===== config.mk =====
export PLATFORM = asap7
export DESIGN_NAME = ps2_tx_bank_flat
export DESIGN_NICKNAME = d
export VERILOG_FILES = /design/src/rtl/ps2_tx_bank_if.sv /design/src/rtl/ps2_tx_bank.sv /design/src/flat_wrapper.sv
export SDC_FILE = /design/constraint.sdc
export NUM_CORES = 1
export LEC_CHECK = 0
export ABC_AREA = 1
export BUFFER_PORTS_ARGS = -buffer_cell BUFx3_ASAP7_75t_R
export CAP_MARGIN = 20
export CORE_MARGIN = 1
export CORE_UTILIZATION = 55
export CORNER = TC
export DETAILED_ROUTE_END_ITERATION = 12
export PLACE_DENSITY_LB_ADDON = 0.15
export SYNTH_ARGS = -nofsm -noshare
export SYNTH_HDL_FRONTEND = slang
export SYNTH_SLANG_ARGS = --single-unit

===== constraint.sdc =====
# times in ps, capacitances in fF
create_clock -name clk_sys -period 620 [get_ports clk_sys]
set_input_delay 124 -clock clk_sys [delete_from_list [all_inputs] [get_ports clk_sys]]
set_output_delay 124 -clock clk_sys [all_outputs]
set_load 0.5 [all_outputs]

===== src/rtl/ps2_tx_bank_if.sv =====
// Host-side bus of the PS/2 transmitter bank. Carries the per-channel write strobes, write data
// and inhibit inputs, and returns the FIFO status and the PS/2 line outputs.
interface ps2_tx_bank_if #(
  parameter int NCH = 2
) ();
  logic [NCH-1:0]   wr;
  logic [8*NCH-1:0] din;
  logic [NCH-1:0]   inhibit;
  logic [NCH-1:0]   full;
  logic [NCH-1:0]   overflow;
  logic [NCH-1:0]   busy;
  logic [NCH-1:0]   ps2_clk;
  logic [NCH-1:0]   ps2_data;

  modport master (
    output wr, din, inhibit,
    input  full, overflow, busy, ps2_clk, ps2_data
  );

  modport slave (
    input  wr, din, inhibit,
    output full, overflow, busy, ps2_clk, ps2_data
  );
endinterface


===== src/rtl/ps2_tx_bank.sv =====
// Bank of NCH independent PS/2 device-side transmitters. Each channel has its own byte FIFO
// and frame FSM; all channels step on one shared, free-running PS/2 clock divider.
module ps2_tx_bank #(
  parameter int NCH    = 2,
  parameter int DEPTH  = 8,
  parameter int PS2DIV = 100
) (
  input  logic         clk_sys,
  input  logic         reset,
  ps2_tx_bank_if.slave bus
);
  localparam int AW = $clog2(DEPTH);
  localparam int CW = $clog2(PS2DIV);
  localparam logic [AW:0]   PTR_ONE  = (AW + 1)'(1);
  localparam logic [CW-1:0] DIV_LAST = CW'(PS2DIV - 1);

  // State names follow the bit currently on the data line.
  typedef enum logic [3:0] {
    ST_IDLE  = 4'd0,
    ST_START = 4'd1,
    ST_D0    = 4'd2,
    ST_D1    = 4'd3,
    ST_D2    = 4'd4,
    ST_D3    = 4'd5,
    ST_D4    = 4'd6,
    ST_D5    = 4'd7,
    ST_D6    = 4'd8,
    ST_D7    = 4'd9,
    ST_PAR   = 4'd10,
    ST_STOP  = 4'd11
  } state_t;

  logic [CW-1:0] div_cnt;
  logic          clk_ps2;
  logic          tick;

  // tick marks the system cycle whose closing edge raises clk_ps2.
  assign tick = (div_cnt == DIV_LAST) && !clk_ps2;

  // NOTE: sequential state uses non-blocking assignments so every register samples pre-edge values.
  always_ff @(posedge clk_sys) begin
    if (reset) begin
      div_cnt <= '0;
      clk_ps2 <= 1'b0;
    end else if (div_cnt == DIV_LAST) begin
      div_cnt <= '0;
      clk_ps2 <= ~clk_ps2;
    end else begin
      div_cnt <= div_cnt + CW'(1);
    end
  end

  for (genvar i = 0; i < NCH; i++) begin : g_ch
    logic [7:0]  mem [DEPTH];
    logic [AW:0] wptr, rptr;
    logic        fifo_full, fifo_empty, push, pop, ovf_q;
    logic        wr_i, inh_i;
    logic [7:0]  din_i, head;
    state_t      state_q, state_d;
    logic [7:0]  shift_q, shift_d;
    logic        parity_q, parity_d;
    logic        data_q, data_d;

    assign wr_i  = bus.wr[i];
    assign inh_i = bus.inhibit[i];
    assign din_i = bus.din[8*i +: 8];
    assign head  = mem[rptr[AW-1:0]];

    // The extra pointer bit tells a full FIFO from an empty one.
    assign fifo_empty = (wptr == rptr);
    assign fifo_full  = (wptr[AW] != rptr[AW]) && (wptr[AW-1:0] == rptr[AW-1:0]);

    // A completing frame frees its slot in the same cycle, so a write to a full FIFO still lands.
    assign pop  = tick && (state_q == ST_STOP);
    assign push = wr_i && (!fifo_full || pop);

    // NOTE: the byte storage has no reset; the pointers alone decide which entries are valid.
    always_ff @(posedge clk_sys) begin
      if (push) mem[wptr[AW-1:0]] <= din_i;
    end

    always_ff @(posedge clk_sys) begin
      if (reset) begin
        wptr  <= '0;
        rptr  <= '0;
        ovf_q <= 1'b0;
      end else begin
        if (push) wptr <= wptr + PTR_ONE;
        if (pop)  rptr <= rptr + PTR_ONE;
        if (wr_i && fifo_full && !pop) ovf_q <= 1'b1;
      end
    end

    always_ff @(posedge clk_sys) begin
      if (reset) begin
        state_q  <= ST_IDLE;
        shift_q  <= '0;
        parity_q <= 1'b0;
        data_q   <= 1'b1;
      end else begin
        state_q  <= state_d;
        shift_q  <= shift_d;
        parity_q <= parity_d;
        data_q   <= data_d;
      end
    end

    always_comb begin
      // NOTE: every output of this block gets a default first so no latch is inferred.
      state_d  = state_q;
      shift_d  = shift_q;
      parity_d = parity_q;
      data_d   = data_q;
      if (tick) begin
        case (state_q)
          ST_IDLE: begin
            if (!fifo_empty && !inh_i) begin
              shift_d  = head;
              parity_d = 1'b1;
              data_d   = 1'b0;
              state_d  = ST_START;
            end
          end
          ST_START, ST_D0, ST_D1, ST_D2, ST_D3, ST_D4, ST_D5, ST_D6, ST_D7: begin
            // Aborted bytes stay at the FIFO head and restart from their start bit.
            if (inh_i) begin
              data_d  = 1'b1;
              state_d = ST_IDLE;
            end else if (state_q == ST_D7) begin
              data_d  = parity_q;
              state_d = ST_PAR;
            end else begin
              data_d   = shift_q[0];
              shift_d  = {1'b0, shift_q[7:1]};
              parity_d = parity_q ^ shift_q[0];
              state_d  = state_t'(state_q + 4'd1);
            end
          end
          ST_PAR: begin
            data_d  = 1'b1;
            state_d = ST_STOP;
          end
          ST_STOP: begin
            data_d  = 1'b1;
            state_d = ST_IDLE;
          end
          default: begin
            data_d  = 1'b1;
            state_d = ST_IDLE;
          end
        endcase
      end
    end

    assign bus.full[i]     = fifo_full;
    assign bus.overflow[i] = ovf_q;
    assign bus.busy[i]     = (state_q != ST_IDLE);
    assign bus.ps2_clk[i]  = clk_ps2 | (state_q == ST_IDLE);
    assign bus.ps2_data[i] = data_q;
  end
endmodule


===== src/flat_wrapper.sv =====
// flat-port wrapper written by rule: the top's interface ports become plain ports
module ps2_tx_bank_flat 
#(
  parameter int NCH    = 2,
  parameter int DEPTH  = 8,
  parameter int PS2DIV = 100
)
  (clk_sys, reset, bus_wr, bus_din, bus_inhibit, bus_full, bus_overflow, bus_busy, bus_ps2_clk, bus_ps2_data);
  ps2_tx_bank_if #(.NCH(NCH)) bus_i ();
  input  logic clk_sys;
  input  logic reset;
  input wire logic [$bits(bus_i.wr)-1:0] bus_wr;
  input wire logic [$bits(bus_i.din)-1:0] bus_din;
  input wire logic [$bits(bus_i.inhibit)-1:0] bus_inhibit;
  output wire logic [$bits(bus_i.full)-1:0] bus_full;
  output wire logic [$bits(bus_i.overflow)-1:0] bus_overflow;
  output wire logic [$bits(bus_i.busy)-1:0] bus_busy;
  output wire logic [$bits(bus_i.ps2_clk)-1:0] bus_ps2_clk;
  output wire logic [$bits(bus_i.ps2_data)-1:0] bus_ps2_data;
  assign bus_i.wr = bus_wr;
  assign bus_i.din = bus_din;
  assign bus_i.inhibit = bus_inhibit;
  assign bus_full = bus_i.full;
  assign bus_overflow = bus_i.overflow;
  assign bus_busy = bus_i.busy;
  assign bus_ps2_clk = bus_i.ps2_clk;
  assign bus_ps2_data = bus_i.ps2_data;
  ps2_tx_bank #(.NCH(NCH), .DEPTH(DEPTH), .PS2DIV(PS2DIV)) u_core (.clk_sys(clk_sys), .reset(reset), .bus(bus_i));
endmodule

===== asap7_excerpts/config.mk =====
# Some lines of asap7/config.mk
# A value set with ?= is a default, which the design's own settings replace.
export DONT_USE_CELLS          = *x1p*_ASAP7* *xp*_ASAP7*
export DONT_USE_CELLS          += SDF* ICG*
export IO_PLACER_H             ?= M4
export IO_PLACER_V             ?= M5
export MIN_ROUTING_LAYER       ?= M2
export MIN_CLK_ROUTING_LAYER   ?= M4
export MAX_ROUTING_LAYER       ?= M7

===== asap7_excerpts/tech.lef =====
# Some lines of asap7/lef/asap7_tech_1x_201209.lef
LAYER M1
  TYPE ROUTING ;
  DIRECTION VERTICAL ;
  PITCH 0.036 ;
  WIDTH 0.018 ;
END M1
LAYER M2
  TYPE ROUTING ;
  DIRECTION HORIZONTAL ;
  WIDTH 0.018 ;
  PITCH 0.045 0.036 ;
END M2
LAYER M3
  TYPE ROUTING ;
  DIRECTION VERTICAL ;
  PITCH 0.036 ;
  WIDTH 0.018 ;
END M3
LAYER M4
  TYPE ROUTING ;
  DIRECTION HORIZONTAL ;
  PITCH 0.048 ;
  WIDTH 0.024 ;
END M4
LAYER M5
  TYPE ROUTING ;
  DIRECTION VERTICAL ;
  PITCH 0.048 ;
  WIDTH 0.024 ;
END M5
LAYER M6
  TYPE ROUTING ;
  DIRECTION HORIZONTAL ;
  PITCH 0.064 ;
  WIDTH 0.032 ;
END M6
LAYER M7
  TYPE ROUTING ;
  DIRECTION VERTICAL ;
  PITCH 0.064 ;
  WIDTH 0.032 ;
  TYPE ROUTING ;
  DIRECTION VERTICAL ;
END M7
# Some lines of asap7/lef/asap7sc7p5t_28_R_1x_220121a.lef
SITE asap7sc7p5t
  CLASS CORE ;
  SIZE 0.054 BY 0.270 ;
END asap7sc7p5t

===== asap7_excerpts/setRC.tcl =====
# Some lines of asap7/setRC.tcl
# kohm/um and fF/um, for estimates until the routed wires are extracted.
set_layer_rc -layer M2 -resistance 4.62311E-02 -capacitance 1.84542E-01
set_layer_rc -layer M3 -resistance 3.63251E-02 -capacitance 1.53955E-01
set_layer_rc -layer M4 -resistance 2.03083E-02 -capacitance 1.89434E-01
set_layer_rc -layer M5 -resistance 1.93005E-02 -capacitance 1.71593E-01
set_layer_rc -layer M6 -resistance 1.18619E-02 -capacitance 1.76146E-01
set_layer_rc -layer M7 -resistance 1.25311E-02 -capacitance 1.47030E-01
set_wire_rc -signal -resistance 3.23151E-02 -capacitance 1.73323E-01
set_wire_rc -clock -resistance 5.13971E-02 -capacitance 1.44549E-01

===== asap7_excerpts/cells.lib =====
/* Excerpt of the cell library that the flow read, with its values unchanged. It holds, for a
   selection of cell families, the type with the most total area after synthesis of the first run.
   Some cells of the worst setup path after layout of the first run are included. Delay tables are
   given for some arcs of that path, cut to the rows and columns near its slews and loads. All files
   have the units and conditions of the first. Everything else is left out. */
/* asap7/lib/NLDM/asap7sc7p5t_AO_RVT_TT_nldm_211120.lib.gz */
library (asap7sc7p5t_AO_RVT_TT_nldm_211120) {
  delay_model : table_lookup;
  capacitive_load_unit (1,ff);
  leakage_power_unit : "1pW";
  time_unit : "1ps";
  voltage_unit : "1V";
  input_threshold_pct_fall : 50;
  input_threshold_pct_rise : 50;
  nom_temperature : 25;
  nom_voltage : 0.7;
  output_threshold_pct_fall : 50;
  output_threshold_pct_rise : 50;
  slew_lower_threshold_pct_fall : 10;
  slew_lower_threshold_pct_rise : 10;
  slew_upper_threshold_pct_fall : 90;
  slew_upper_threshold_pct_rise : 90;
  operating_conditions (PVT_0P7V_25C) {
    process : 1;
    temperature : 25;
    voltage : 0.7;
  }
  cell (AOI21x1_ASAP7_75t_R) {
    area : 0.11664;
    leakage_power () {
      value : 126.959;
    }
    pin (Y) {
      direction : output;
      function : "(!A1 * !B) + (!A2 * !B)";
    }
    pin (A1) {
      direction : input;
      capacitance : 1.11252;
      rise_capacitance : 1.09883;
      fall_capacitance : 1.11252;
    }
    pin (A2) {
      direction : input;
      capacitance : 0.963289;
      rise_capacitance : 0.963289;
      fall_capacitance : 0.962465;
    }
    pin (B) {
      direction : input;
      capacitance : 1.13437;
      rise_capacitance : 1.13437;
      fall_capacitance : 1.1324;
    }
  }
}
/* asap7/lib/NLDM/asap7sc7p5t_INVBUF_RVT_TT_nldm_220122.lib.gz */
library (asap7sc7p5t_INVBUF_RVT_TT_nldm_211120) {
  lu_table_template (delay_template_7x7_x1) {
    variable_1 : input_net_transition;
    variable_2 : total_output_net_capacitance;
  }
  cell (BUFx6f_ASAP7_75t_R) {
    area : 0.1458;
    pin (Y) {
      direction : output;
      function : "A";
      timing () {
        related_pin : "A";
        timing_sense : positive_unate;
        timing_type : combinational;
        cell_fall (delay_template_7x7_x1) {
          index_1 ("40, 80, 160");
          index_2 ("92.16, 184.32");
          values ( \
            "78.4474, 128.971", \
            "87.2891, 137.748", \
            "99.6163, 150.213" \
          );
        }
      }
    }
    pin (A) {
      direction : input;
      capacitance : 1.20287;
      rise_capacitance : 1.20169;
      fall_capacitance : 1.20287;
    }
  }
  cell (INVx1_ASAP7_75t_R) {
    area : 0.04374;
    pin (Y) {
      direction : output;
      function : "!A";
      timing () {
        related_pin : "A";
        timing_sense : negative_unate;
        timing_type : combinational;
        cell_rise (delay_template_7x7_x1) {
          index_1 ("10, 20, 40");
          index_2 ("0.72, 1.44");
          values ( \
            "8.69936, 11.6159", \
            "11.5932, 15.2686", \
            "15.6899, 20.6986" \
          );
        }
      }
    }
    pin (A) {
      direction : input;
      capacitance : 0.619928;
      rise_capacitance : 0.619928;
      fall_capacitance : 0.619647;
    }
  }
}
/* asap7/lib/NLDM/asap7sc7p5t_SEQ_RVT_TT_nldm_220123.lib */
library (asap7sc7p5t_SEQ_RVT_TT_nldm_220123) {
  lu_table_template (delay_template_7x7) {
    variable_1 : input_net_transition;
    variable_2 : total_output_net_capacitance;
  }
  cell (DFFHQNx1_ASAP7_75t_R) {
    area : 0.2916;
    leakage_power () {
      value : 229.737;
    }
    pin (QN) {
      direction : output;
      function : "IQN";
      timing () {
        related_pin : "CLK";
        timing_sense : non_unate;
        timing_type : rising_edge;
        cell_rise (delay_template_7x7) {
          index_1 ("10, 20");
          index_2 ("5.76, 11.52");
          values ( \
            "74.7336, 98.3684", \
            "77.9935, 101.628" \
          );
        }
      }
    }
    pin (CLK) {
      direction : input;
      capacitance : 0.474736;
      rise_capacitance : 0.474467;
      fall_capacitance : 0.474736;
    }
    pin (D) {
      direction : input;
      capacitance : 0.558822;
      rise_capacitance : 0.558822;
      fall_capacitance : 0.555706;
    }
    ff (IQN,IQNN) {
      clocked_on : "CLK";
      next_state : "!D";
    }
  }
}
/* asap7/lib/NLDM/asap7sc7p5t_SIMPLE_RVT_TT_nldm_211120.lib.gz */
library (asap7sc7p5t_SIMPLE_RVT_TT_nldm_211120) {
  lu_table_template (delay_template_7x7_x1) {
    variable_1 : input_net_transition;
    variable_2 : total_output_net_capacitance;
  }
  cell (NAND3x1_ASAP7_75t_R) {
    area : 0.16038;
    leakage_power () {
      value : 116.986;
    }
    pin (Y) {
      direction : output;
      function : "(!A) + (!B) + (!C)";
    }
    pin (A) {
      direction : input;
      capacitance : 1.29358;
      rise_capacitance : 1.29249;
      fall_capacitance : 1.29358;
    }
    pin (B) {
      direction : input;
      capacitance : 1.26033;
      rise_capacitance : 1.26033;
      fall_capacitance : 1.20717;
    }
    pin (C) {
      direction : input;
      capacitance : 1.208;
      rise_capacitance : 1.208;
      fall_capacitance : 1.14982;
    }
  }
  cell (NAND3x2_ASAP7_75t_R) {
    area : 0.2916;
    pin (Y) {
      direction : output;
      function : "(!A) + (!B) + (!C)";
      timing () {
        related_pin : "C";
        timing_sense : negative_unate;
        timing_type : combinational;
        cell_rise (delay_template_7x7_x1) {
          index_1 ("20, 40, 80");
          index_2 ("5.76, 11.52");
          values ( \
            "28.9642, 40.6986", \
            "36.5125, 48.3052", \
            "49.9262, 63.3462" \
          );
        }
      }
    }
    pin (A) {
      direction : input;
      capacitance : 2.64384;
      rise_capacitance : 2.63564;
      fall_capacitance : 2.64384;
    }
    pin (B) {
      direction : input;
      capacitance : 2.58437;
      rise_capacitance : 2.58437;
      fall_capacitance : 2.48256;
    }
    pin (C) {
      direction : input;
      capacitance : 2.38467;
      rise_capacitance : 2.38467;
      fall_capacitance : 2.26772;
    }
  }
  cell (NOR2x1_ASAP7_75t_R) {
    area : 0.08748;
    leakage_power () {
      value : 82.0628;
    }
    pin (Y) {
      direction : output;
      function : "(!A * !B)";
      timing () {
        related_pin : "A";
        timing_sense : negative_unate;
        timing_type : combinational;
        cell_fall (delay_template_7x7_x1) {
          index_1 ("40, 80");
          index_2 ("0.72, 1.44, 2.88");
          values ( \
            "18.1092, 21.9899, 28.065", \
            "24.4864, 29.4085, 37.7984" \
          );
        }
      }
    }
    pin (A) {
      direction : input;
      capacitance : 1.00136;
      rise_capacitance : 0.963743;
      fall_capacitance : 1.00136;
    }
    pin (B) {
      direction : input;
      capacitance : 1.01718;
      rise_capacitance : 1.01718;
      fall_capacitance : 1.01471;
    }
  }
}

# Cells and area after synthesis of the first run, for the excerpt's cell types
[synth_cells_by_type]
columns = ["lib_cell", "count", "area_um2"]
rows = [
  ["DFFHQNx1", 188, 54.821],
  ["NAND3x1", 148, 23.736],
  ["AOI21x1", 109, 12.714],
  ["NOR2x1", 109, 9.535],
  ["INVx1", 73, 3.193],
  ["NAND3x2", 5, 1.458],
  ["BUFx6f", 7, 1.021],
  ["other types (22)", 658, 65.493],
  ["total", 1297, 171.971],
]

# Worst setup path after layout of the first run, arc by arc
# Extracted parasitics: loads include the wires, and delays are computed at the effective capacitance, not at the whole load.
[layout_path_start]
path_kind = "reg-to-reg"
launch_clk_at_ps = 86.9
[layout_arcs]
columns = ["lib_cell", "pins", "edges", "input_wire_delay_ps", "in_slew_ps", "load_fF", "cell_delay_ps", "out_arrival_ps"]
rows = [
  ["DFFHQNx1", "CLK -> QN", "rise -> rise", 0.0, 17.6, 6.49, 80.0, 166.9],
  ["NOR2x1", "A -> Y", "rise -> fall", 0.5, 68.8, 2.76, 34.4, 201.8],
  ["INVx1", "A -> Y", "fall -> rise", 0.2, 36.6, 1.04, 17.1, 219.1],
  ["NOR2x1", "B -> Y", "rise -> fall", 0.0, 19.0, 2.57, 18.2, 237.3],
  ["NAND3x2", "C -> Y", "fall -> rise", 0.4, 27.0, 6.16, 32.1, 269.9],
  ["AOI21x1", "A2 -> Y", "rise -> fall", 0.9, 52.2, 9.44, 43.1, 313.8],
  ["BUFx6f", "A -> Y", "fall -> fall", 1.7, 69.9, 94.06, 52.2, 367.7],
  ["AO21x1", "A1 -> Y", "fall -> fall", 63.9, 224.6, 2.10, 60.2, 491.9],
  ["NAND2x2", "B -> Y", "fall -> rise", 0.2, 23.2, 0.64, 12.1, 504.2],
]
[layout_path_end]
arrival_ps = 504.3
t_required_ps = 691.4
slack_ps = 187.1

==> results of run 1 <==
==> registers in the layout (all words and copies together) (netlist names), named ones only <==
signal	flops
u_core.g_ch.ovf_q	2
u_core.g_ch.mem	128
u_core.div_cnt	7
u_core.g_ch.parity_q	2
u_core.clk_ps2	1
u_core.g_ch.wptr	8
u_core.g_ch.rptr	8
u_core.g_ch.state_q	8
u_core.g_ch.shift_q	16
u_core.g_ch.data_q	2
==> Yosys cell counts <==
| cell type | instances |
|---|---|
| AND2x2 | 23 |
| AND3x1 | 25 |
| AND4x1 | 2 |
| AO21x1 | 143 |
| AOI211x1 | 8 |
| AOI21x1 | 109 |
| BUFx12f | 12 |
| BUFx2 | 81 |
| BUFx3 | 13 |
| BUFx6f | 7 |
| DFFHQNx1 | 188 |
| INVx1 | 73 |
| INVx2 | 4 |
| INVx5 | 1 |
| NAND2x1 | 193 |
| NAND2x2 | 30 |
| NAND3x1 | 148 |
| NAND3x2 | 5 |
| NOR2x1 | 109 |
| NOR2x2 | 5 |
| NOR3x1 | 1 |
| OA211x2 | 1 |
| OA21x2 | 11 |
| OAI21x1 | 78 |
| OR2x2 | 1 |
| OR3x1 | 2 |
| XNOR2x1 | 4 |
| XNOR2x2 | 8 |
| XOR2x2 | 12 |
==> report_power, final <==
group | switching, mW | internal (mW) | leakage (nW)
Clock | 0.135 | 0.177 | 8.27
Sequential | 0.0377 | 0.453 | 41.7
Combinational | 0.104 | 0.0857 | 98.6
Total | 0.277 | 0.715 | 149
==> metal layers <==
layer	global-route usage	part of all wire
M2	0.192	0.40
M4	0.0166	0.039
M5	0.0175	0.016
M3	0.194	0.54
M7	0	0
M6	0	0
==> worst max path at each step <==
| stage | from | to | slack, ps |
|---|---|---|---|
| floorplan | bus_inhibit[0] | u_core.g_ch[0].data_q | 319 |
| global placement | u_core.g_ch[0].state_q[0] | u_core.g_ch[0].mem[1][2] | 225 |
| detailed placement | u_core.g_ch[0].state_q[0] | u_core.g_ch[0].mem[1][2] | 222 |
| CTS | u_core.g_ch[0].state_q[1] | bus_ps2_clk[0] | 206 |
| global route | u_core.g_ch[0].state_q[1] | u_core.g_ch[0].mem[2][2] | 179 |
| finish | u_core.g_ch[0].state_q[0] | u_core.g_ch[0].mem[1][3] | 187 |
==> placed cells by master (no fill, tap or decap), drive strengths merged <==
cell	synthesis	routed
AOI21	109	109
NOR2	114	114
AND3	25	25
AO21	143	143
NAND3	153	153
DFFHQN	188	188
AOI211	8	8
OAI21	78	78
AND4	2	2
XNOR2	12	12
XOR2	12	12
OR2	1	1
OA211	1	1
INV	78	83
NOR3	1	1
OA21	11	11
NAND2	223	223
OR3	2	2
AND2	23	23
BUF	113	67
==> cell type report <==
cell class,instances,area share
multi-input cells,918,0.588
flip-flops and latches,188,0.315
clock buffers,27,0.0302
well taps,130,0.0218
repair buffers,40,0.0214
inverters,78,0.0204
clock inverters,5,0.00251
==> logic make-up after synthesis <==
kind of cell | count (synthesis) | synth area share
AO/OA/AOI/OAI | 350 | 0.215
AND/OR/NAND/NOR | 544 | 0.358
buffers and inverters | 191 | 0.0857
XOR/XNOR | 24 | 0.0227
flip-flops | 188 | 0.319
==> worst max-delay path, cell delays in order, from the launching register on <==
cell and delay, ps:
DFFHQNx1 80, NOR2x1 34, INVx1 17, NOR2x1 18, NAND3x2 32, AOI21x1 43, BUFx6f 52, AO21x1 60
NAND2x2 12
==> run_results.csv, run 1 <==
group,metric,value,unit
timing,post-route-min-period,433,ps
global_route,grt-ovfl-total,0,
route,first_iter_violations,193,
floorplanning,start_util,0.557,
route,num_vias,9935,
cells_and_area,fin_cells,1386,
power_and_ir_drop,p_leak,149,nW
timing,hold_slack,61.8,ps
place,dp_hpwl,1800,um
cts,clkTransAtPathRegs,18,ps
place,pre_cts_slack,222,ps
power_and_ir_drop,power_density,5700,nW/um^2
floorplanning,row_count,65,
hold_path,min_to,"u_core.g_ch[1].mem[7][7]",
run,drv_cap,0,
cts,cts_root_buf,"BUFx4",
logic_synthesis,yosys.area.top_type,"DFFHQNx1",
cts,cts_max_level,4,
route,wire_per_inst,1.94,um
floorplanning,core,309,um^2
cts,cts-buffers-inserted,17,
worst_setup_path,reg2reg_depth,8,
route,wl_m4,105,um
floorplanning,die_h,19.7,um
global_route,grt_max_degree,92,
power_and_ir_drop,max-vdd-ir-drop,0.00220,V
global_route,grt_pass1_vias,9383,
floorplanning,die-area,387,um^2
worst_setup_path,cp-start-kind,"flip-flop",
cells_and_area,final_nets,1265,
timing,skew,6.54,ps
cells_and_area,n_antenna_cell,0,
logic_synthesis,syn_nets,1319,
timing,worst-slew-pin-transition,246,ps
global_route,grt_pass1_wl,4450,um
logic_synthesis,post_synth.cell_area_avg,0.133,um^2
outcome,status,"finished clean",
timing,min_period_over_period,0.698,
logic_synthesis,syn-cell-area,172,um^2
floorplanning,die_w,19.7,um
route,m2Wirelength,1080,um
logic_synthesis,ys_seq_area_frac,0.319,
worst_setup_path,reg2reg_slack,187,ps
worst_setup_path,crit_type,"reg2reg",
place,gp_congestion,0.543,
cts,clk_path_buf_depth,2,
cts,cts_tree,"done",
logic_synthesis,synth_top_area_frac,0.319,
cells_and_area,drive_above_1_share,0.141,
timing,setup_violations,0,
route,wl_m3,1450,um
hold_path,min-delay-start,"u_core.g_ch[1].mem[7][7]",
cts,hold_buffers,0,
power_and_ir_drop,power,0.992,mW
cells_and_area,num-fill-cells,1584,
floorplanning,pin_count,32,
worst_setup_path,critical_path.endpoint_type,"flip-flop",
cells_and_area,multi_input_area,102,um^2
cts,cts_setup_buffers,0,
timing,drv_slew,0,
logic_synthesis,synthDistinctLibCells,29,
cells_and_area,area_growth,1.20,%
route,route.detailed.drc,0,
timing,fin_ws,187,ps
place,dp_cells,1354,
logic_synthesis,synth_seq_cells,188,
timing,relSlewSlack,0.232,
cells_and_area,final_util,0.563,
route,wirelength,2680,um
cells_and_area,final_cell_area,174,um^2
timing,rsz0062_at_grt,"false",
worst_setup_path,regToRegEndpoint,"u_core.g_ch[0].mem[1][3]",
logic_synthesis,syn_inst,1297,
timing,tns,0,ps
route,ant_nets,0,
route,dr.pass1.iters,3,
place,port_buffers,31,
timing,final_hold_viol_count,0,
worst_setup_path,regToRegStartpoint,"u_core.g_ch[0].state_q[0]",
worst_setup_path,crit_fanout,91,
logic_synthesis,synth.area.top_cells,"DFFHQNx1 (32%), NAND3x1 (14%), NAND2x1 (9.8%), AOI21x1 (7.4%), AO21x1 (7.3%)",
cts,cts_resized,0,
worst_setup_path,critPathArrivalTime,504,ps
cells_and_area,regArea,54.9,um^2
hold_path,hold_path_class,"reg2reg",
place,postPlaceCellArea,168,um^2
worst_setup_path,critical_path_required,691,ps
cts,cts_sinks,188,
route,via_per_inst,7.17,
global_route,grtUsageTotal,0.0873,
timing,clock.fmax,2310,MHz
logic_synthesis,synth_warnings,1,
hold_path,hold_depth,2,
cts,clock_latency,88,ps
Power figures use the tool's default switching activity.
==> run 2, diff against run 1 <==
Clock period 620 ps to 428 ps, I/O delays scaled along.
==> run_results.csv, run 2 (synthesis gave the netlist of run 1 again) <==
group,metric,value,unit
outcome,status,"finished clean",
cts,clk_path_buf_depth,2,
timing,rsz0062_at_grt,"false",
global_route,grt-ovfl-total,0,
floorplanning,pin_count,32,
hold_path,hold_path_class,"in2reg",
cts,cts_root_buf,"BUFx4",
global_route,grt_pass1_wl,4580,um
cells_and_area,n_antenna_cell,0,
cells_and_area,drive_above_1_share,0.151,
worst_setup_path,crit_fanout,35,
place,gp_congestion,0.535,
cells_and_area,area_growth,2.65,%
timing,post-route-min-period,370,ps
cts,clock_latency,88,ps
cts,hold_buffers,0,
run,drv_cap,0,
place,pre_cts_slack,64.3,ps
timing,tns,0,ps
global_route,grt_pass1_vias,9481,
route,ant_nets,0,
cts,cts_max_level,4,
worst_setup_path,critical_path.endpoint_type,"flip-flop",
place,port_buffers,31,
cts,cts-buffers-inserted,17,
cts,cts_sinks,188,
cells_and_area,final_util,0.571,
power_and_ir_drop,max-vdd-ir-drop,0.00361,V
timing,min_period_over_period,0.864,
floorplanning,die-area,387,um^2
route,first_iter_violations,185,
floorplanning,die_h,19.7,um
power_and_ir_drop,p_leak,153,nW
cells_and_area,final_nets,1280,
global_route,grtUsageTotal,0.0902,
worst_setup_path,crit_type,"reg2reg",
floorplanning,row_count,65,
cells_and_area,num-fill-cells,1621,
timing,clock.fmax,2700,MHz
timing,fin_ws,58.2,ps
route,via_per_inst,7.11,
floorplanning,start_util,0.557,
global_route,grtUsagem4,0.0196,
cts,clkTransAtPathRegs,19,ps
cells_and_area,fin_cells,1401,
floorplanning,core,309,um^2
route,wirelength,2760,um
worst_setup_path,critical_path_required,499,ps
route,num_vias,9967,
timing,final_hold_viol_count,0,
timing,skew,6.69,ps
global_route,grt-busiest-layer,"M2",
cells_and_area,final_cell_mix,"NAND2x1 (193), DFFHQNx1 (186), NAND3x1 (148)",
timing,relSlewSlack,0.353,
timing,drv_slew,0,
global_route,grt_max_degree,41,
cells_and_area,regArea,54.9,um^2
cts,cts_tree,"done",
global_route,m2_usage,0.203,
route,dr.pass1.iters,3,
power_and_ir_drop,power_density,8370,nW/um^2
global_route,use_m3,0.195,
worst_setup_path,critPathArrivalTime,441,ps
cts,cts_setup_buffers,0,
power_and_ir_drop,power,1.48,mW
cells_and_area,multi_input_area,102,um^2
place,dp_cells,1369,
cells_and_area,final_common_cell,"NAND2x1",
cts,cts_resized,0,
place,dp_hpwl,1860,um
timing,setup_violations,0,
route,wire_per_inst,1.97,um
worst_setup_path,cp-start-kind,"flip-flop",
route,route.detailed.drc,0,
floorplanning,die_w,19.7,um
timing,worst-slew-pin-transition,207,ps
cells_and_area,largest_register_ffs,128,
run 2: cell count changes in the layout (fill, tap and decap cells not counted):
cell	before	now
BUFx3	36	45
BUFx6f	4	9
INVx3	3	1
BUFx2	1	0
BUFx24	1	3
BUFx10	21	20
CKINVDCx5p33	0	1
INVx6	1	2
INVx5	2	3
run 2: path summary, 6_finish.rpt:
kind,from,endpoint,slack [ps],depth (start not counted)
setup / recovery,u_core.div_cnt[0],u_core.g_ch[0].mem[1][3],58,8
hold / removal,bus_wr[1],u_core.g_ch[1].ovf_q,35,3
setup reg to reg,u_core.div_cnt[0],u_core.g_ch[0].mem[1][3],58,8
hold reg to reg,u_core.g_ch[1].mem[7][7],u_core.g_ch[1].mem[7][7],62,2
run 2: metal layers:
metal / vias up / wire (um)
M7: - / 0
M6: 0 / 0
M5: 0 / 40
M4: 38 / 127
M3: 234 / 1490
M2: 5528 / 1110
M1: 4167 / -
run 2: layout make-up:
cell class,instances,area share
sequential,188,0.311
multi-input combinational,918,0.580
clock inverter,6,0.00471
inverter,78,0.0202
tap,130,0.0215
timing repair buffer,55,0.0309
clock buffer,26,0.0320
run 2: power breakdown:
group	switching, mW	internal [mW]	total, mW
combinational	0.152	0.126	0.278
clock	0.206	0.284	0.490
sequential	0.0545	0.655	0.710
run 2: worst max-delay path: stages (launching register included):
cell and delay, ps:
DFFHQNx1 71, NOR2x2 27, NAND2x2 20, NOR2x2 27, NAND3x2 32, AOI21x1 54
BUFx10 57, AO21x1 38, NAND2x2 12
run 2: per-stage QoR:
| step | cell area [um^2] | hold slack (ps) |
|---|---|---|
| floorplan | 172 | 59.9 |
| global placement | 170 | 61.4 |
| detailed placement | 170 | 61.6 |
| CTS | 177 | 32.4 |
| global route | 177 | 29.7 |
| finish | 177 | 35.2 |
